The PDK used here is IHP SG13G2 with a modified .lib file: the timing, capacitance and power values were changed, while the .lef, .gds and wire RC files are unchanged. All results below are for the modified .lib, and differ from what the original PDK gives.

$ cat src/rtl/alu4_issue.sv
// Command issue stage for the 4-bit ALU: buffers commands in a FIFO and drives one at a time.
// Optional macro ALU4_ISSUE_BYPASS_EN loads a command straight into the ALU registers when idle.
module alu4_issue #(
    parameter int unsigned DEPTH = 4,
    parameter int unsigned CW    = $clog2(DEPTH) + 1
) (
    input  logic          clk,
    input  logic          rst_n,
    input  logic          cmd_valid,
    output logic          cmd_ready,
    input  logic [3:0]    cmd_a,
    input  logic [3:0]    cmd_b,
    input  logic [2:0]    cmd_op,
    input  logic          cmd_cin,
    output logic [3:0]    alu_a,
    output logic [3:0]    alu_b,
    output logic [2:0]    alu_c,
    output logic          alu_cin,
    input  logic [3:0]    alu_result,
    input  logic          alu_zero,
    input  logic          alu_overflow,
    input  logic          alu_carry,
    input  logic          alu_size,
    output logic          rsp_valid,
    input  logic          rsp_ready,
    output logic [3:0]    rsp_result,
    output logic [3:0]    rsp_flags,
    output logic [2:0]    rsp_op,
    output logic          busy,
    output logic [CW-1:0] count
);

    localparam int unsigned PW = $clog2(DEPTH);

    typedef enum logic [1:0] {StIdle, StDrive, StHold} state_e;

    typedef struct packed {
        logic [3:0] a;
        logic [3:0] b;
        logic [2:0] op;
        logic       cin;
    } cmd_t;

    state_e        state_q, state_d;
    cmd_t          mem_q [DEPTH];
    logic [PW-1:0] wr_ptr_q, rd_ptr_q;
    logic [CW-1:0] count_q;

    logic  full, empty;
    logic  push, pop, bypass;
    logic  load_alu, capture, rsp_clear;
    cmd_t  cmd_in, load_cmd;
    logic [3:0] flags_masked;

    assign full      = (count_q == CW'(DEPTH));
    assign empty     = (count_q == '0);
    assign cmd_ready = !full;
    assign cmd_in    = '{a: cmd_a, b: cmd_b, op: cmd_op, cin: cmd_cin};

`ifdef ALU4_ISSUE_BYPASS_EN
    assign bypass = (state_q == StIdle) && empty && cmd_valid;
`else
    assign bypass = 1'b0;
`endif

    // A bypassed command goes straight to the ALU registers and never occupies a FIFO slot.
    assign push     = cmd_valid && cmd_ready && !bypass;
    assign load_cmd = bypass ? cmd_in : mem_q[rd_ptr_q];

    always_comb begin
        state_d   = state_q;
        pop       = 1'b0;
        load_alu  = 1'b0;
        capture   = 1'b0;
        rsp_clear = 1'b0;
        unique case (state_q)
            StIdle: begin
                if (!empty) begin
                    pop      = 1'b1;
                    load_alu = 1'b1;
                    state_d  = StDrive;
                end else if (bypass) begin
                    load_alu = 1'b1;
                    state_d  = StDrive;
                end
            end
            StDrive: begin
                capture = 1'b1;
                state_d = StHold;
            end
            StHold: begin
                if (rsp_ready) begin
                    rsp_clear = 1'b1;
                    if (!empty) begin
                        pop      = 1'b1;
                        load_alu = 1'b1;
                        state_d  = StDrive;
                    end else begin
                        state_d = StIdle;
                    end
                end
            end
            default: state_d = StIdle;
        endcase
    end

    // Only flags the ALU defines for the opcode are passed through.
    always_comb begin
        flags_masked = 4'b0000;
        unique case (alu_c)
            3'b000, 3'b001: flags_masked = {1'b0, alu_overflow, alu_carry, 1'b0};
            3'b110, 3'b111: flags_masked = {alu_zero, alu_overflow, alu_carry, alu_size};
            default:        flags_masked = 4'b0000;
        endcase
    end

    always_ff @(posedge clk) begin
        if (push) begin
            mem_q[wr_ptr_q] <= cmd_in;
        end
    end

    always_ff @(posedge clk or negedge rst_n) begin
        if (!rst_n) begin
            wr_ptr_q <= '0;
            rd_ptr_q <= '0;
            count_q  <= '0;
        end else begin
            if (push) begin
                wr_ptr_q <= wr_ptr_q + 1'b1;
            end
            if (pop) begin
                rd_ptr_q <= rd_ptr_q + 1'b1;
            end
            unique case ({push, pop})
                2'b10:   count_q <= count_q + 1'b1;
                2'b01:   count_q <= count_q - 1'b1;
                default: count_q <= count_q;
            endcase
        end
    end

    always_ff @(posedge clk or negedge rst_n) begin
        if (!rst_n) begin
            state_q    <= StIdle;
            alu_a      <= '0;
            alu_b      <= '0;
            alu_c      <= '0;
            alu_cin    <= 1'b0;
            rsp_valid  <= 1'b0;
            rsp_result <= '0;
            rsp_flags  <= '0;
            rsp_op     <= '0;
        end else begin
            state_q <= state_d;
            if (load_alu) begin
                alu_a   <= load_cmd.a;
                alu_b   <= load_cmd.b;
                alu_c   <= load_cmd.op;
                alu_cin <= load_cmd.cin;
            end
            if (capture) begin
                rsp_result <= alu_result;
                rsp_flags  <= flags_masked;
                rsp_op     <= alu_c;
                rsp_valid  <= 1'b1;
            end else if (rsp_clear) begin
                rsp_valid <= 1'b0;
            end
        end
    end

    assign busy  = (state_q != StIdle) || !empty;
    assign count = count_q;

endmodule

$ cat config.mk
export PLATFORM = ihp-sg13g2
export DESIGN_NAME = alu4_issue
export DESIGN_NICKNAME = d
export VERILOG_FILES = /design/src/rtl/alu4_issue.sv
export SDC_FILE = /design/constraint.sdc
export NUM_CORES = 1
export LEC_CHECK = 0
export BUFFER_PORTS_ARGS = -buffer_cell sg13g2_buf_1
export CAP_MARGIN = 25
export CORE_MARGIN = 20
export CORE_UTILIZATION = 56
export DETAILED_ROUTE_END_ITERATION = 8
export LIB_FILES = /design/modified/sg13g2_stdcell_typ_1p20V_25C.lib
export PLACE_DENSITY = 0.78
export SLEW_MARGIN = 10
export SYNTH_ARGS = -nofsm -noshare
export SYNTH_HDL_FRONTEND = slang
export SYNTH_SLANG_ARGS = --single-unit
export TNS_END_PERCENT = 100
$ cat constraint.sdc
create_clock -name clk -period 1.4 [get_ports clk]
set_input_delay 0.28 -clock clk [delete_from_list [all_inputs] [get_ports clk]]
set_output_delay 0.28 -clock clk [all_outputs]
set_load 0.05 [all_outputs]
$ cat ihp-sg13g2_excerpts/config.mk
# Some lines of ihp-sg13g2/config.mk
# The design's config.mk overrides what is set with ?=.
export DONT_USE_CELLS += \
sg13g2_lgcp_1 \
sg13g2_sighold \
sg13g2_slgcp_1 \
sg13g2_dfrbp_2
export CORE_MARGIN ?= 17.5
export PLACE_DENSITY ?= 0.65
export MIN_ROUTING_LAYER    ?= Metal2
export MAX_ROUTING_LAYER    ?= Metal5
$ cat ihp-sg13g2_excerpts/tech.lef
# Some lines of ihp-sg13g2/lef/sg13g2_tech.lef
LAYER Metal1
  TYPE ROUTING ;
  DIRECTION HORIZONTAL ;
  PITCH 0.42 ;
  WIDTH 0.16 ;
END Metal1
LAYER Metal2
  TYPE ROUTING ;
  DIRECTION VERTICAL ;
  PITCH 0.48 ;
  WIDTH 0.20 ;
END Metal2
LAYER Metal3
  TYPE ROUTING ;
  DIRECTION HORIZONTAL ;
  PITCH 0.42 ;
  WIDTH 0.20 ;
END Metal3
LAYER Metal4
  TYPE ROUTING ;
  DIRECTION VERTICAL ;
  PITCH 0.48 ;
  WIDTH 0.20 ;
END Metal4
LAYER Metal5
  TYPE ROUTING ;
  DIRECTION HORIZONTAL ;
  PITCH 0.42 ;
  WIDTH 0.20 ;
END Metal5
# Some lines of ihp-sg13g2/lef/sg13g2_stdcell.lef
SITE CoreSite
  CLASS CORE ;
  SIZE 0.48 BY 3.78 ;
END CoreSite
$ cat ihp-sg13g2_excerpts/setRC.tcl
# Some lines of ihp-sg13g2/setRC.tcl
# kohm/um and pF/um, for estimates until the routed wires are extracted.
set_layer_rc -layer Metal2 -resistance 2.53519E-03 -capacitance 1.69121E-04
set_layer_rc -layer Metal3 -resistance 1.54329E-03 -capacitance 1.82832E-04
set_layer_rc -layer Metal4 -resistance 6.31424E-04 -capacitance 1.66454E-04
set_layer_rc -layer Metal5 -resistance 6.84051E-04 -capacitance 8.57431E-05
set_wire_rc -signal -resistance 2.07259E-03 -capacitance 1.73072E-04
set_wire_rc -clock -resistance 2.48603E-03 -capacitance 1.44812E-04
$ cat ihp-sg13g2_excerpts/modified/cells.lib
/* Modified .lib (not the original IHP SG13G2 values) */
/* An excerpt, not the whole library; the values are the modified ones that the flow read. It holds,
   for a selection of cell families, the type with the most total area after synthesis (run 1). Some
   cells of the worst setup path after layout (run 1) are included. Delay tables are given for some
   arcs of that path, cut to the rows and columns near its slews and loads. The other tables are
   samples, cut to their first index points. Everything else is left out. */
/* /design/modified/sg13g2_stdcell_typ_1p20V_25C.lib (modified) */
library (sg13g2_stdcell_typ_1p20V_25C) {
  delay_model : table_lookup;
  capacitive_load_unit (1,pf);
  leakage_power_unit : "1pW";
  time_unit : "1ns";
  voltage_unit : "1V";
  nom_voltage : 1.2;
  power_lut_template (POWER_7x7ds1) {
    variable_1 : input_transition_time;
    variable_2 : total_output_net_capacitance;
  }
  lu_table_template (TIMING_DELAY_7x7ds1) {
    variable_1 : input_net_transition;
    variable_2 : total_output_net_capacitance;
  }
  power_lut_template (passive_POWER_7x1ds1) {
    variable_1 : input_transition_time;
  }
  cell (sg13g2_a221oi_1) {
    area : 14.5152;
    cell_leakage_power : 151.542;
    pin (Y) {
      direction : "output";
      function : "!((A1*A2)+(B1*B2)+C1)";
      max_capacitance : 0.3;
      timing () {
        related_pin : "A1";
        timing_sense : negative_unate;
        timing_type : combinational;
        cell_rise (TIMING_DELAY_7x7ds1) {
          index_1 ("0.0186, 0.0966");
          index_2 ("0.001, 0.0234");
          values ( \
            "0.160185, 0.461025", \
            "0.202706, 0.5067" \
          );
        }
      }
    }
    pin (A1) {
      direction : "input";
      capacitance : 0.0033522;
    }
    pin (A2) {
      direction : "input";
      capacitance : 0.00339279;
    }
    pin (B1) {
      direction : "input";
      capacitance : 0.00330472;
    }
    pin (B2) {
      direction : "input";
      capacitance : 0.00341327;
    }
    pin (C1) {
      direction : "input";
      capacitance : 0.00322717;
    }
  }
  cell (sg13g2_and3_1) {
    area : 12.7008;
    cell_leakage_power : 139.329;
    pin (X) {
      direction : "output";
      function : "(A*B*C)";
      max_capacitance : 0.3;
      timing () {
        related_pin : "A";
        timing_sense : positive_unate;
        timing_type : combinational;
        cell_rise (TIMING_DELAY_7x7ds1) {
          index_1 ("0.0186, 0.0966");
          index_2 ("0.001, 0.0234");
          values ( \
            "0.0872034, 0.160543", \
            "0.118049, 0.191883" \
          );
        }
      }
    }
    pin (A) {
      direction : "input";
      capacitance : 0.00294144;
    }
    pin (B) {
      direction : "input";
      capacitance : 0.00291672;
    }
    pin (C) {
      direction : "input";
      capacitance : 0.00292608;
    }
  }
  cell (sg13g2_buf_8) {
    area : 23.5872;
    cell_leakage_power : 581.86;
    pin (X) {
      direction : "output";
      function : "A";
      max_capacitance : 2.4;
      timing () {
        related_pin : "A";
        timing_sense : positive_unate;
        timing_type : combinational;
        cell_fall (TIMING_DELAY_7x7ds1) {
          index_1 ("0.0186, 0.0966, 0.174");
          index_2 ("0.001, 0.1872");
          values ( \
            "0.095822, 0.195448", \
            "0.152301, 0.253766", \
            "0.189904, 0.294658" \
          );
        }
      }
      internal_power () {
        related_pin : "A";
        rise_power (POWER_7x7ds1) {
          index_1 ("0.0186, 0.0966, 0.174");
          index_2 ("0.001, 0.1872");
          values ( \
            "0.0298939, 0.0333128", \
            "0.029305, 0.0316708", \
            "0.029673, 0.0311756" \
          );
        }
      }
    }
    pin (A) {
      direction : "input";
      capacitance : 0.00967933;
    }
  }
  cell (sg13g2_dfrbpq_1) {
    area : 48.9888;
    cell_leakage_power : 270.573;
    pin (Q) {
      direction : "output";
      function : "IQ";
      max_capacitance : 0.3;
    }
    pin (CLK) {
      direction : "input";
      capacitance : 0.00271429;
      internal_power () {
        rise_power (passive_POWER_7x1ds1) {
          index_1 ("0.0186, 0.0966");
          values ( \
            "0.0143608, 0.0138587" \
          );
        }
      }
    }
    pin (D) {
      direction : "input";
      capacitance : 0.00139123;
    }
    pin (RESET_B) {
      direction : "input";
      capacitance : 0.00498493;
    }
    ff (IQ,IQN) {
      clear : "RESET_B'";
      clocked_on : "CLK";
      next_state : "D";
    }
  }
  cell (sg13g2_dfrbpq_2) {
    area : 50.8032;
    pin (Q) {
      direction : "output";
      function : "IQ";
      max_capacitance : 0.6;
      timing () {
        related_pin : "CLK";
        timing_sense : non_unate;
        timing_type : rising_edge;
        cell_fall (TIMING_DELAY_7x7ds1) {
          index_1 ("0.0186, 0.0966");
          index_2 ("0.001, 0.0468");
          values ( \
            "0.136773, 0.187919", \
            "0.167586, 0.218673" \
          );
        }
      }
    }
    pin (CLK) {
      direction : "input";
      capacitance : 0.00272348;
    }
    pin (D) {
      direction : "input";
      capacitance : 0.00139481;
    }
    pin (RESET_B) {
      direction : "input";
      capacitance : 0.00502811;
    }
    ff (IQ,IQN) {
      clear : "RESET_B'";
      clocked_on : "CLK";
      next_state : "D";
    }
  }
  cell (sg13g2_inv_1) {
    area : 5.4432;
    cell_leakage_power : 42.2121;
    pin (Y) {
      direction : "output";
      function : "!(A)";
      max_capacitance : 0.3;
      timing () {
        related_pin : "A";
        timing_sense : negative_unate;
        timing_type : combinational;
        cell_rise (TIMING_DELAY_7x7ds1) {
          index_1 ("0.0186, 0.0966, 0.174");
          index_2 ("0.001, 0.0234, 0.039");
          values ( \
            "0.0213873, 0.0882928, 0.133262", \
            "0.0414267, 0.132474, 0.179236", \
            "0.0514377, 0.167471, 0.219686" \
          );
        }
      }
    }
    pin (A) {
      direction : "input";
      capacitance : 0.00309685;
    }
  }
  cell (sg13g2_mux2_1) {
    area : 18.144;
    cell_leakage_power : 115.779;
    pin (X) {
      direction : "output";
      function : "(!S*A0)+(S*A1)";
      max_capacitance : 0.3;
      timing () {
        related_pin : "A0";
        timing_sense : positive_unate;
        timing_type : combinational;
        cell_rise (TIMING_DELAY_7x7ds1) {
          index_1 ("0.0186, 0.0966, 0.174");
          index_2 ("0.001, 0.0234, 0.039");
          values ( \
            "0.103424, 0.195873, 0.253983", \
            "0.149915, 0.242799, 0.301036", \
            "0.181552, 0.275605, 0.334029" \
          );
        }
      }
      internal_power () {
        related_pin : "S";
        rise_power (POWER_7x7ds1) {
          index_1 ("0.0186, 0.0966");
          index_2 ("0.001, 0.0234, 0.039");
          values ( \
            "0.00798756, 0.00832249, 0.00834669", \
            "0.00790718, 0.00822512, 0.00827651" \
          );
        }
      }
    }
    pin (A0) {
      direction : "input";
      capacitance : 0.00364252;
    }
    pin (A1) {
      direction : "input";
      capacitance : 0.00377884;
    }
    pin (S) {
      direction : "input";
      capacitance : 0.00661591;
    }
  }
  cell (sg13g2_nand2_1) {
    area : 7.2576;
    cell_leakage_power : 66.6214;
    pin (Y) {
      direction : "output";
      function : "!(A*B)";
      max_capacitance : 0.3;
    }
    pin (A) {
      direction : "input";
      capacitance : 0.00375171;
    }
    pin (B) {
      direction : "input";
      capacitance : 0.00387156;
    }
  }
  cell (sg13g2_nand3_1) {
    area : 9.072;
    pin (Y) {
      direction : "output";
      function : "!(A*B*C)";
      max_capacitance : 0.3;
      timing () {
        related_pin : "A";
        timing_sense : negative_unate;
        timing_type : combinational;
        cell_fall (TIMING_DELAY_7x7ds1) {
          index_1 ("0.0186, 0.0966");
          index_2 ("0.001, 0.0234");
          values ( \
            "0.0364616, 0.149602", \
            "0.0576191, 0.180177" \
          );
        }
      }
    }
    pin (A) {
      direction : "input";
      capacitance : 0.0037437;
    }
    pin (B) {
      direction : "input";
      capacitance : 0.00391234;
    }
    pin (C) {
      direction : "input";
      capacitance : 0.00387292;
    }
  }
  cell (sg13g2_nor2_1) {
    area : 7.2576;
    cell_leakage_power : 41.4618;
    pin (Y) {
      direction : "output";
      function : "!(A+B)";
      max_capacitance : 0.3;
    }
    pin (A) {
      direction : "input";
      capacitance : 0.00334475;
    }
    pin (B) {
      direction : "input";
      capacitance : 0.00321097;
    }
  }
  cell (sg13g2_nor3_2) {
    area : 16.3296;
    pin (Y) {
      direction : "output";
      function : "!(A+B+C)";
      max_capacitance : 0.6;
      timing () {
        related_pin : "B";
        timing_sense : negative_unate;
        timing_type : combinational;
        cell_rise (TIMING_DELAY_7x7ds1) {
          index_1 ("0.0186, 0.0966");
          index_2 ("0.001, 0.0468");
          values ( \
            "0.0659915, 0.274783", \
            "0.0910285, 0.304458" \
          );
        }
      }
    }
    pin (A) {
      direction : "input";
      capacitance : 0.00633566;
    }
    pin (B) {
      direction : "input";
      capacitance : 0.00632698;
    }
    pin (C) {
      direction : "input";
      capacitance : 0.00612904;
    }
  }
  cell (sg13g2_o21ai_1) {
    area : 9.072;
    cell_leakage_power : 102.578;
    pin (Y) {
      direction : "output";
      function : "!((A1+A2)*B1)";
      max_capacitance : 0.3;
      timing () {
        related_pin : "A1";
        timing_sense : negative_unate;
        timing_type : combinational;
        cell_rise (TIMING_DELAY_7x7ds1) {
          index_1 ("0.0186, 0.0966");
          index_2 ("0.001, 0.0234");
          values ( \
            "0.098257, 0.328732", \
            "0.140162, 0.376367" \
          );
        }
      }
    }
    pin (A1) {
      direction : "input";
      capacitance : 0.00296696;
    }
    pin (A2) {
      direction : "input";
      capacitance : 0.00293973;
    }
    pin (B1) {
      direction : "input";
      capacitance : 0.00282447;
    }
  }
  cell (sg13g2_or2_1) {
    area : 9.072;
    cell_leakage_power : 105.703;
    pin (X) {
      direction : "output";
      function : "(A+B)";
      max_capacitance : 0.3;
      timing () {
        related_pin : "A";
        timing_sense : positive_unate;
        timing_type : combinational;
        cell_rise (TIMING_DELAY_7x7ds1) {
          index_1 ("0.0186, 0.0966, 0.174");
          index_2 ("0.001, 0.0234");
          values ( \
            "0.0496027, 0.10766", \
            "0.0823068, 0.140825", \
            "0.103397, 0.16268" \
          );
        }
      }
    }
    pin (A) {
      direction : "input";
      capacitance : 0.00251812;
    }
    pin (B) {
      direction : "input";
      capacitance : 0.00234306;
    }
  }
  cell (sg13g2_tiehi) {
    area : 7.2576;
    cell_leakage_power : 49.9368;
    pin (L_HI) {
      direction : "output";
      function : "1";
    }
  }
  cell (sg13g2_xnor2_1) {
    area : 14.5152;
    cell_leakage_power : 116.86;
    pin (Y) {
      direction : "output";
      function : "!(A^B)";
      max_capacitance : 0.3;
      timing () {
        related_pin : "A";
        timing_sense : non_unate;
        timing_type : combinational;
        cell_rise (TIMING_DELAY_7x7ds1) {
          index_1 ("0.0186, 0.0966, 0.174");
          index_2 ("0.001, 0.0234, 0.039");
          values ( \
            "0.0658193, 0.225562, 0.33438", \
            "0.0991447, 0.264485, 0.373744", \
            "0.119847, 0.298104, 0.408306" \
          );
        }
      }
    }
    pin (A) {
      direction : "input";
      capacitance : 0.00668993;
    }
    pin (B) {
      direction : "input";
      capacitance : 0.00605509;
    }
  }
}
(results with the modified .lib)
# Use of the excerpt's cells after synthesis (run 1)
[synth_cells_by_type] cell_type="dfrbpq_1" n=81 area_um2=3968.1
[synth_cells_by_type] cell_type="mux2_1" n=68 area_um2=1233.8
[synth_cells_by_type] cell_type="buf_8" n=6 area_um2=141.5
[synth_cells_by_type] cell_type="nand2_1" n=10 area_um2=72.6
[synth_cells_by_type] cell_type="inv_1" n=9 area_um2=49.0
[synth_cells_by_type] cell_type="a221oi_1" n=3 area_um2=43.5
[synth_cells_by_type] cell_type="xnor2_1" n=3 area_um2=43.5
[synth_cells_by_type] cell_type="nor2_1" n=5 area_um2=36.3
[synth_cells_by_type] cell_type="o21ai_1" n=4 area_um2=36.3
[synth_cells_by_type] cell_type="nand3_1" n=2 area_um2=18.1
[synth_cells_by_type] cell_type="nor3_2" n=1 area_um2=16.3
[synth_cells_by_type] cell_type="and3_1" n=1 area_um2=12.7
[synth_cells_by_type] cell_type="or2_1" n=1 area_um2=9.1
[synth_cells_by_type] cell_type="tiehi" n=1 area_um2=7.3
[synth_cells_by_type] cell_type="types not in the excerpt (16)" n=40 area_um2=760.1
[synth_cells_by_type] cell_type="all cells" n=235 area_um2=6448.3

# Worst setup path after layout (run 1), arc by arc
# Loads are pin plus wire capacitance. Wire resistance can move a delay away from a plain table lookup.
[layout_launch] kind="register to output" launch_clk_at_ns=0.5645
[layout_arcs] cell_type="dfrbpq_2" pins="CLK->Q" edge_in_out="rise->fall" wire_delay_in_ns=0.0000 input_transition_ns=0.0627 load_cap_pF=0.0288 arc_delay_ns=0.1850 out_arrival_ns=0.7495
[layout_arcs] cell_type="nor3_2" pins="B->Y" edge_in_out="fall->rise" wire_delay_in_ns=0.0003 input_transition_ns=0.0464 load_cap_pF=0.0083 arc_delay_ns=0.1084 out_arrival_ns=0.8582
[layout_arcs] cell_type="nand3_1" pins="A->Y" edge_in_out="rise->fall" wire_delay_in_ns=0.0001 input_transition_ns=0.0917 load_cap_pF=0.0101 arc_delay_ns=0.1057 out_arrival_ns=0.9639
[layout_arcs] cell_type="buf_8" pins="A->X" edge_in_out="fall->fall" wire_delay_in_ns=0.0000 input_transition_ns=0.0923 load_cap_pF=0.0535 arc_delay_ns=0.1773 out_arrival_ns=1.1413
[layout_capture] arrival_ns=1.1422 required_ns=1.1200 slack_ns=-0.0222

(results with the modified .lib)
==> results of run 1 <==
==> path summary, 6_finish.rpt <==
check / start / endpoint / slack [ps] / depth (start not counted)
max in group asynchronous: rst_n / wr_ptr_q[0] / 580 / 4
min in group asynchronous: rst_n / rsp_op[0] / 200 / 2
worst min-delay path: cmd_b[1] / mem_q[0][5] / 60 / 2
worst max-delay path: count[0] / busy / -20 / 3
worst min register to register: rsp_flags[2] / rsp_flags[2] / 270 / 2
worst max register to register: count[2] / mem_q[3][0] / 190 / 5
==> timing repair <==
item	CTS	global route
endpoints found under the setup margin	7	16
hold buffers	8	1
resized for setup	23	12
pin swaps	3	2
endpoints found under the hold margin	8	1
setup buffers	2	3
==> worst register-to-register path: cells and delay by family, from the launching register on <==
kind,cells,stage delay [ps]
compound gates,1,150
mux,1,290
buf+inv,2,400
simple gates,1,70
flops,1,200
==> power by group through the flow <==
stage	Clock [mW]	Combinational, mW	Sequential (mW)
6_report	1.52	3.23	6.71
5_1_grt	1.65	3.46	6.81
4_1_cts	1.55	3.23	6.73
3_3_place_gp	0	3.04	6.74
2_1_floorplan	0	1.97	7.20
3_5_place_dp	0	3.10	6.79
==> cell families after synthesis <==
family,share of synthesized area
other,0.00113
buffers and inverters,0.0369
AO/OA/AOI/OAI,0.0278
XOR/XNOR,0.0113
flip-flops,0.615
AND/OR/NAND/NOR,0.0453
multiplexers,0.262
==> layout by cell type (no fill, tap or decap), types with 5 or more instances in the layout <==
master | netlist | layout
sg13g2_buf_1 | 0 | 52
sg13g2_buf_2 | 2 | 33
sg13g2_buf_4 | 2 | 6
sg13g2_buf_8 | 6 | 27
sg13g2_dfrbpq_1 | 81 | 77
sg13g2_dlygate4sd3_1 | 0 | 9
sg13g2_inv_1 | 9 | 8
sg13g2_mux2_1 | 68 | 68
sg13g2_mux4_1 | 12 | 12
sg13g2_nand2_1 | 10 | 10
sg13g2_nor2_1 | 5 | 5
sg13g2_tiehi | 1 | 48
==> metrics by stage <==
| step | setup slack [ps] | total power, mW |
|---|---|---|
| 2_1_floorplan | 95.6 | 9.17 |
| 3_3_place_gp | 39.2 | 9.79 |
| 3_5_place_dp | -31.7 | 9.89 |
| 4_1_cts | -51.2 | 11.5 |
| 5_1_grt | -98.6 | 11.9 |
| 6_report | -22.2 | 11.5 |
==> flip-flops by register name, indices dropped and copies added, names as in the netlist, 3 cells and up <==
name	cells
count	3
rsp_result	4
rsp_flags	4
alu_c	3
alu_a	4
rsp_op	3
alu_b	4
mem_q	48
==> per-layer routing <==
metal   vias up  share of wire
Metal5        -              0
Metal4        0         0.0072
Metal3       20           0.42
Metal2      963           0.57
Metal1     1198              -
==> final cells by class <==
type                            instances  area [µm²]
Fill cell                             441        2760
Sequential cell                        81        3980
Multi-Input combinational cell        134        2240
Inverter                                9        50.8
Clock buffer                           32         528
Tie cell                               48         348
Timing Repair Buffer                   95        1020
==> reports/results.ini, run 1 <==
[clocking]
cts_root_buffer=sg13g2_buf_4
cts_buffer_count=17
tritoncts=done
cts.sinks=81
cts_buffer_depth=2
h-tree-depth=4
worstSkewPairLatency_ps=560
clk_pin_slew_ps=60

[global_route]
globalRoutemetal3Util=0.102
grt_remaining_overflow=0
grt_antenna_before_repair=0
grt_pass1_vias=2406
grt_pass1_wl_mm=16.3
maximum_number_of_pins_on_one_net_before_global_route_repair=17
grt_use_metal4=0
top_usage_layer=Metal2
global_route.usage.metal2=0.180
total_grt_usage=0.0678

[sta]
final_setup_fails=1
setup_slack_ps=-22.2
holdWs_ps=60.2
least_margin_pin_slew_ps=385
max_slew_margin=0.846
layout_worst_path_cycle_share=1.02
fanout_violations=1
layout_min_cycle_time_ps=1420
clock.fmax_ghz=0.703
timing.final.max_slew_violations=0
fin_worst_skew_ps=4.29
final_hold_vios=0
rsz_0062_raised_after_global_routing=yes
finalSetupTns_ps=-22.2

[route]
metal3WireLength_mm=4.33
drc_errors=0
vias=2181
detail_route.first_pass.iterations=4
route.final.wire_length_mm=10.3
wire_per_inst_um=25.7
route.antenna.remaining_nets=0
detail_route.wirelength.metal2_mm=5.86
route.metal4.wl_um=74
route.detailed.vias_per_inst=5.47
drt_first_iter_violations=87

[power_and_ir_drop]
p_seq_frac=0.585
leakage_nw=182
max_vdd_drop_mv=10.4
switchingPower_mw=2.83
power_per_cell_area_nw_per_um2=1400
switching_share=0.247
share_clk_of_total_power=0.132
combPwrFrac=0.282
power_report.internal_total_mw=8.64

[setup_path]
slowest_delay_ps=190
endpoint_kind=output pin
worstPathBufferInverterCount=1
critPathArrivalTime_ps=1140
critical-path-slowest-cell=sg13g2_dfrbpq_2
crit_path_cell_trace=nor3_2 > nand3_1 > buf_8
timing.critical_path.max_delay_family=simple AND/OR/NAND/NOR gates
worstPathRequired_ps=1120
worst_setup_path_start_kind=register
worstPathMaxFanout=5
worst-setup-path-type=register to output pin

[floorplan]
initial_util=0.590
design.portCount=53
dieWidth_um=147
row_count=27
nWellTaps=0
dieHeight_um=147
core_area_um2=10900
design.die.area_um2=21700

[synthesis]
mappedNetlistArea_um2=6450
ys_top_cells_by_count=sg13g2_dfrbpq_1, sg13g2_mux2_1, sg13g2_mux4_1, sg13g2_nand2_1, sg13g2_inv_1
yosys_synthesis_warning_count=1
netlist.top_cell.by_area=sg13g2_dfrbpq_1
yosysSeqAreaShare=0.615
synth.most_common_cell=sg13g2_dfrbpq_1
ff_latch_count_synth=81
syn_inst=235
synth.lib_cells_used.distinct=30
postSynth.topFlopCell=sg13g2_dfrbpq_1
synth_area_leaders=sg13g2_dfrbpq_1, sg13g2_mux2_1, sg13g2_mux4_1, sg13g2_buf_8, sg13g2_nand2_1
synth_area_per_cell_um2=27.4
yosys.area.top_type_share=0.615

[final_layout]
drive_above_1_share=0.193
final_core_utilization=0.747
final_cell_area_um2=8160
finish.cell_count_without_fillers=399
area_growth_pct=26.6
final_net_count=410
antenna_cells_inserted=0

[run_status]
failed_checks=fanout limit, setup timing
run_status=finished, violations left

[place]
numPortBuffers=52
gpl.final_weighted_congestion=0.510
dp_cells=353
placed_area_um2=7320
post-dp-hpwl_mm=7.84

[min_path]
hold_path.class=primary input to register

[flow_run]
max_cap_violations=0

Power figures use the tool's default switching activity.
==> run 2: changes to the inputs <==
--- a/config.mk
+++ b/config.mk
@@ -11,7 +11,7 @@
 export CORE_UTILIZATION = 56
 export DETAILED_ROUTE_END_ITERATION = 8
 export LIB_FILES = /design/modified/sg13g2_stdcell_typ_1p20V_25C.lib
-export PLACE_DENSITY = 0.78
+export PLACE_DENSITY_LB_ADDON = 0.1
 export SLEW_MARGIN = 10
 export SYNTH_ARGS = -nofsm -noshare
 export SYNTH_HDL_FRONTEND = slang
(results with the modified .lib)
==> run 2 against run 1 <==
Effect of this change: the run still ends with fanout limit, setup timing unresolved; total power grew 0.26%; hold slack lost 9.0 ps; die area is the same; clock power is essentially flat; clock skew grew 4.0 ps; cell area grew 0.80%; critical path depth is the same; core utilization grew 0.60 points; first-iteration DRC count grew 39%; largest cell class unchanged; highest routed layer unchanged.
==> reports/results.ini, run 2 (synthesis results as in run 1) <==
[route]
route.metal4.wl_um=133  ; +80%
vias=2216  ; +1.6%
route.final.wire_length_mm=10.0  ; -2.4%
metal3WireLength_mm=4.43  ; +2.4%
detail_route.first_pass.iterations=4  ; unchanged
drt_first_iter_violations=121  ; +39%
drc_errors=0  ; unchanged
wire_per_inst_um=25.0  ; -2.8%
detail_route.wirelength.metal2_mm=5.46  ; -6.9%
route.detailed.vias_per_inst=5.53  ; +1.1%
topRoutingLayerUsed=Metal4
route.antenna.remaining_nets=0  ; unchanged

[sta]
holdWs_ps=51.3  ; -8.95 ps
layout_min_cycle_time_ps=1420  ; -1.11 ps
setup_slack_ps=-21.1  ; +1.11 ps
clock.fmax_ghz=0.704  ; about the same
max_slew_margin=0.810  ; -0.0362
rsz_0062_raised_after_global_routing=yes
fanout_violations=1  ; unchanged
least_margin_pin_slew_ps=476  ; +90.8 ps
timing.final.max_slew_violations=0  ; unchanged
final_setup_fails=1  ; unchanged
final_hold_vios=0  ; unchanged
fin_worst_skew_ps=8.27  ; +3.98 ps
layout_worst_path_cycle_share=1.02  ; about the same

[final_layout]
final.fill_count=413  ; -6.3%
area_growth_pct=27.6
largest-register=mem_q
drive_above_1_share=0.207  ; +0.0140
largest_register_ff_count=48  ; unchanged
antenna_cells_inserted=0  ; unchanged
final_net_count=412  ; +0.49%
layout_commonest_cell=sg13g2_dfrbpq_1
layout.cells.most_common_list=sg13g2_dfrbpq_1, sg13g2_mux2_1, sg13g2_buf_1, sg13g2_tiehi, sg13g2_buf_2

[clocking]
cts_buffer_depth=2  ; unchanged
cts.sinks=81  ; unchanged
worstSkewPairLatency_ps=560  ; about the same
h-tree-depth=4  ; unchanged
cts_root_buffer=sg13g2_buf_4
clk_pin_slew_ps=60  ; about the same
cts_buffer_count=17  ; unchanged
tritoncts=done

[power_and_ir_drop]
switching_share=0.245  ; -0.00158
max_vdd_drop_mv=18.1  ; +74%
total_power_mw=11.5  ; +0.26%
combPwrFrac=0.285  ; +0.003
power_report.internal_total_mw=8.68  ; +0.47%
power_per_cell_area_nw_per_um2=1400  ; -0.54%
leakage_nw=182  ; +0.36%
share_clk_of_total_power=0.131  ; about the same
switchingPower_mw=2.81  ; -0.38%
p_seq_frac=0.584  ; about the same

[run_status]
run_status=finished, violations left
failed_checks=fanout limit, setup timing

[global_route]
maximum_number_of_pins_on_one_net_before_global_route_repair=17  ; unchanged
total_grt_usage=0.0654  ; -0.00245
grt_remaining_overflow=0  ; unchanged
grt_antenna_before_repair=0  ; unchanged
grt_pass1_wl_mm=15.8  ; -3.3%
grt_pass1_vias=2449  ; +1.8%

[floorplan]
row_count=27  ; unchanged
design.portCount=53  ; unchanged
dieWidth_um=147  ; unchanged
initial_util=0.590  ; unchanged
nWellTaps=0  ; unchanged
dieHeight_um=147  ; unchanged
core_area_um2=10900  ; unchanged
design.die.area_um2=21700  ; unchanged

[setup_path]
slowest_delay_ps=180  ; about the same
reg2reg_setup_slack_ps=90  ; -100 ps
crit_path_cell_trace=nor3_2 > nand3_1 > buf_8
endpoint_kind=output pin
critical-path-slowest-cell=sg13g2_dfrbpq_2
worst_r2r_path_depth=7  ; +2
worst_setup_path_start_kind=register
worst-setup-path-type=register to output pin
critPathArrivalTime_ps=1140  ; about the same
worstPathMaxFanout=3  ; -2
worstPathRequired_ps=1120  ; about the same

[place]
numPortBuffers=52  ; unchanged
gpl.final_weighted_congestion=0.512  ; +0.39%
post-dp-hpwl_mm=7.36  ; -6.1%
worst_setup_slack_post_dpl_ps=-11.9  ; +19.8 ps

[min_path]
hold_path.class=primary input to register
timing.hold.worst_path_depth=2  ; unchanged

[flow_run]
max_cap_violations=0  ; unchanged

[run 2: cell count changes in the layout (fill, tap and decap cells not counted)]
cell / change
sg13g2_buf_2: +2
sg13g2_buf_1: -4
sg13g2_buf_8: +2
sg13g2_buf_4: +2
[run 2: area by class of cell]
type	instances	area (µm²)	share of cell area
Inverter	9	50.8	0.00617
Sequential cell	81	3980	0.483
Timing Repair Buffer	97	1090	0.132
Tie cell	48	348	0.0423
Clock buffer	32	528	0.0642
Multi-Input combinational cell	134	2240	0.272
[run 2: per-stage QoR]
stage                     utilization  cells  setup TNS, ps  instance area, µm²
after global routing            0.753    401           -305                8230
after detailed placement        0.672    350          -21.3                7350
after CTS                       0.744    393          -94.3                8130
final                           0.753    401          -21.1                8230
after global placement          0.672    350              0                7350
after floorplan                     -    282              0                6790
[run 2: repair_timing]
| item | 4_1_cts | 5_1_grt |
|---|---|---|
| endpoints found under the setup margin | 7 | 21 |
| resized for setup | 22 | 18 |
| hold buffers | 9 | 0 |
| setup buffers | 2 | 8 |
| endpoints found under the hold margin | 9 | 0 |
| gates cloned | 0 | 0 |
| pin swaps | 3 | 3 |
[run 2: worst max-delay path, delay by kind of cell (launching register included)]
kind | cells | cell delay (ps)
buffers and inverters | 1 | 180
AND/OR/NAND/NOR | 2 | 230
flip-flops | 1 | 180
[run 2: layer usage]
metal | GRT usage | vias up
Metal1 | - | 1204
Metal2 | 0.163 | 985
Metal3 | 0.105 | 27
Metal4 | 0.000642 | 0
Metal5 | 0 | -
[run 2: worst paths after layout]
path                               from           end
setup / recovery               count[1]          busy
hold / removal                 cmd_a[0]   mem_q[3][8]
setup reg to reg               count[0]      alu_a[3]
hold reg to reg            rsp_flags[2]  rsp_flags[2]
max in group asynchronous         rst_n   wr_ptr_q[0]
min in group asynchronous         rst_n      alu_c[1]
[run 2: power groups by stage]
stage / registers, mW / logic (mW) / clock network [mW]
after CTS: 6.71 / 3.22 / 1.54
after global routing: 6.79 / 3.49 / 1.64
after floorplan: 7.20 / 1.97 / 0
after global placement: 6.75 / 3.06 / 0
after detailed placement: 6.77 / 3.10 / 0
final: 6.71 / 3.28 / 1.51
==> run 3: changes to the inputs <==
--- a/config.mk
+++ b/config.mk
@@ -5,11 +5,11 @@
 export SDC_FILE = /design/constraint.sdc
 export NUM_CORES = 1
 export LEC_CHECK = 0
-export BUFFER_PORTS_ARGS = -buffer_cell sg13g2_buf_1
 export CAP_MARGIN = 25
 export CORE_MARGIN = 20
-export CORE_UTILIZATION = 56
+export CORE_UTILIZATION = 59
 export DETAILED_ROUTE_END_ITERATION = 8
+export DONT_BUFFER_PORTS = 1
 export LIB_FILES = /design/modified/sg13g2_stdcell_typ_1p20V_25C.lib
 export PLACE_DENSITY_LB_ADDON = 0.1
 export SLEW_MARGIN = 10
(results with the modified .lib)
==> run 3 against run 2 <==
Effect of this change: the run still ends with fanout limit, setup timing unresolved; setup slack worse by 77 ps; global-route usage increased by 0.64 points; combinational power is 25% lower.
==> reports/results.ini, run 3 (synthesis results as in run 1) <==
[run_status]
run_status=finished, violations left
failed_checks=fanout limit, setup timing

[sta]
layout_min_cycle_time_ps=1500  ; +77.2 ps
least_margin_pin_slew_ps=394  ; -82.1 ps
fanout_violations=2  ; +1
fin_worst_skew_ps=4.61  ; -3.66 ps
max_slew_margin=0.843  ; +0.0327
rsz_0062_raised_after_global_routing=yes
clock.fmax_ghz=0.667  ; -5.2%
final_setup_fails=3  ; +2
finalSetupTns_ps=-156  ; -135 ps
timing.final.max_slew_violations=0  ; unchanged
final_hold_vios=0  ; unchanged
layout_worst_path_cycle_share=1.07  ; +0.0552
setup_slack_ps=-98.3  ; -77.2 ps

[route]
wire_per_inst_um=29.6  ; +18%
drt_first_iter_violations=73  ; -40%
vias=2104  ; -5.1%
metal3WireLength_mm=4.46  ; +0.70%
drc_errors=0  ; unchanged
detail_route.wirelength.metal2_mm=5.90  ; +8.0%
route.metal4.wl_um=122  ; -8.3%
route.antenna.remaining_nets=0  ; unchanged
detail_route.first_pass.iterations=4  ; unchanged
route.detailed.vias_per_inst=5.94  ; +7.6%
route.final.wire_length_mm=10.5  ; +4.6%

[setup_path]
worstPathMaxFanout=4  ; +1
worst_r2r_path_depth=6  ; -1
critPathArrivalTime_ps=1220  ; +80 ps
crit_start=count[2]
worst_setup_path_start_kind=register
worst-setup-path-type=register to output pin
crit_path_cell_trace=nor3_2 > nand3_1
worstPathRequired_ps=1120  ; about the same
crit_reg_reg_startpoint=count[2]
reg2reg_setup_slack_ps=20  ; -70 ps
worstReg2RegEnd=mem_q[1][6]
critical-path-slowest-cell=sg13g2_nand3_1
endpoint_kind=output pin
slowest_delay_ps=340  ; +160 ps

[global_route]
grt_pass1_wl_mm=16.5  ; +4.8%
grt_antenna_before_repair=0  ; unchanged
maximum_number_of_pins_on_one_net_before_global_route_repair=34  ; +17
total_grt_usage=0.0718  ; +0.00643
grt_remaining_overflow=0  ; unchanged
grt_pass1_vias=2281  ; -6.9%

[min_path]
timing.hold.worst_path_depth=3  ; +1
hold_path.class=primary input to register
hp-start=cmd_valid
holdPathEnd=count[2]

[final_layout]
register_area_um2=3970  ; about the same
drive_above_1_share=0.164  ; -0.0431
layout_commonest_cell=sg13g2_dfrbpq_1
largest-register=mem_q
largest_register_ff_count=48  ; unchanged
final.fill_count=383  ; -7.3%
area_growth_pct=22.2
layout.cells.most_common_list=sg13g2_dfrbpq_1, sg13g2_mux2_1, sg13g2_tiehi, sg13g2_dlygate4sd3_1
multi_input_combinational_cell_area_um2=2240  ; unchanged
antenna_cells_inserted=0  ; unchanged
final_net_count=365  ; -11%

[place]
worst_setup_slack_post_dpl_ps=176  ; +187 ps
post-dp-hpwl_mm=7.35  ; -0.14%
numPortBuffers=0  ; -100%
gpl.final_weighted_congestion=0.544  ; +6.4%

[clocking]
cts_buffer_count=17  ; unchanged
worstSkewPairLatency_ps=570  ; about the same
cts.sinks=81  ; unchanged
cts_root_buffer=sg13g2_buf_4
cts_buffer_depth=2  ; unchanged
h-tree-depth=4  ; unchanged
tritoncts=done
clk_pin_slew_ps=60  ; about the same

[floorplan]
dieWidth_um=145  ; -1.9%
dieHeight_um=145  ; -1.9%
nWellTaps=0  ; unchanged
initial_util=0.630  ; +0.0397
core_area_um2=10200  ; -6.3%
row_count=26  ; -3.7%
design.portCount=53  ; unchanged
design.die.area_um2=20900  ; -3.7%

[flow_run]
max_cap_violations=0  ; unchanged

[power_and_ir_drop]
leakage_nw=161  ; -12%
power_per_cell_area_nw_per_um2=1430  ; +2.4%
total_power_mw=11.3  ; -2.0%
max_vdd_drop_mv=14.7  ; -18%

==> run 3: cell types whose count changed in the layout (fill, tap and decap cells not counted), sizes merged <==
cell         before  now
buf             120   59
dlygate4sd3       9   23
==> run 3: through the flow <==
stage / instance area (µm²) / std cells / utilization / hold WS, ps
global placement: 6830 / 294 / 0.668 / 283
finish: 7880 / 354 / 0.770 / 41.8
floorplan: 6790 / 282 / - / 259
CTS: 7780 / 352 / 0.760 / -218
detailed placement: 6830 / 294 / 0.668 / 290
global route: 7880 / 354 / 0.770 / 36.8
==> run 3: layout make-up <==
class | instances | area share
sequential | 81 | 0.504
multi-input combinational | 134 | 0.285
timing repair buffer | 50 | 0.0933
clock buffer | 32 | 0.0670
tie | 48 | 0.0442
inverter | 9 | 0.00645
==> run 3: per-layer routing <==
layer | vias up | GRT usage | part of all wire
Metal4 | 0 | 0.00110 | 0.012
Metal5 | - | 0 | 0
Metal1 | 1104 | - | -
Metal3 | 20 | 0.107 | 0.43
Metal2 | 980 | 0.189 | 0.56
==> run 3: what timing repair did <==
| item | CTS | global route |
|---|---|---|
| setup endpoints to repair | 4 | 30 |
| hold buffers | 22 | 2 |
| cloned | 0 | 0 |
| hold endpoints to repair | 93 | 33 |
| pin swaps | 2 | 3 |
| resized for setup | 9 | 5 |
| setup buffers | 4 | 0 |
==> run 3: worst max path at each step <==
stage,depth (start not counted),end
6_report,2,busy
5_1_grt,2,busy
4_1_cts,2,busy
3_5_place_dp,5,mem_q[0][8]
3_3_place_gp,5,mem_q[0][8]
2_1_floorplan,4,alu_a[0]
==> run 3: worst max-delay path: cells and delay by family (launching register included) <==
kind	cells	cell delay, ps
and+or+nand+nor	2	470
DFF	1	180
==> run 3: where the power goes <==
part | total (mW) | internal, mW | switching [mW]
Sequential | 7.29 | 6.16 | 1.13
Clock | 1.52 | 0.882 | 0.636
Combinational | 2.46 | 1.41 | 1.04
Total | 11.3 | 8.45 | 2.81
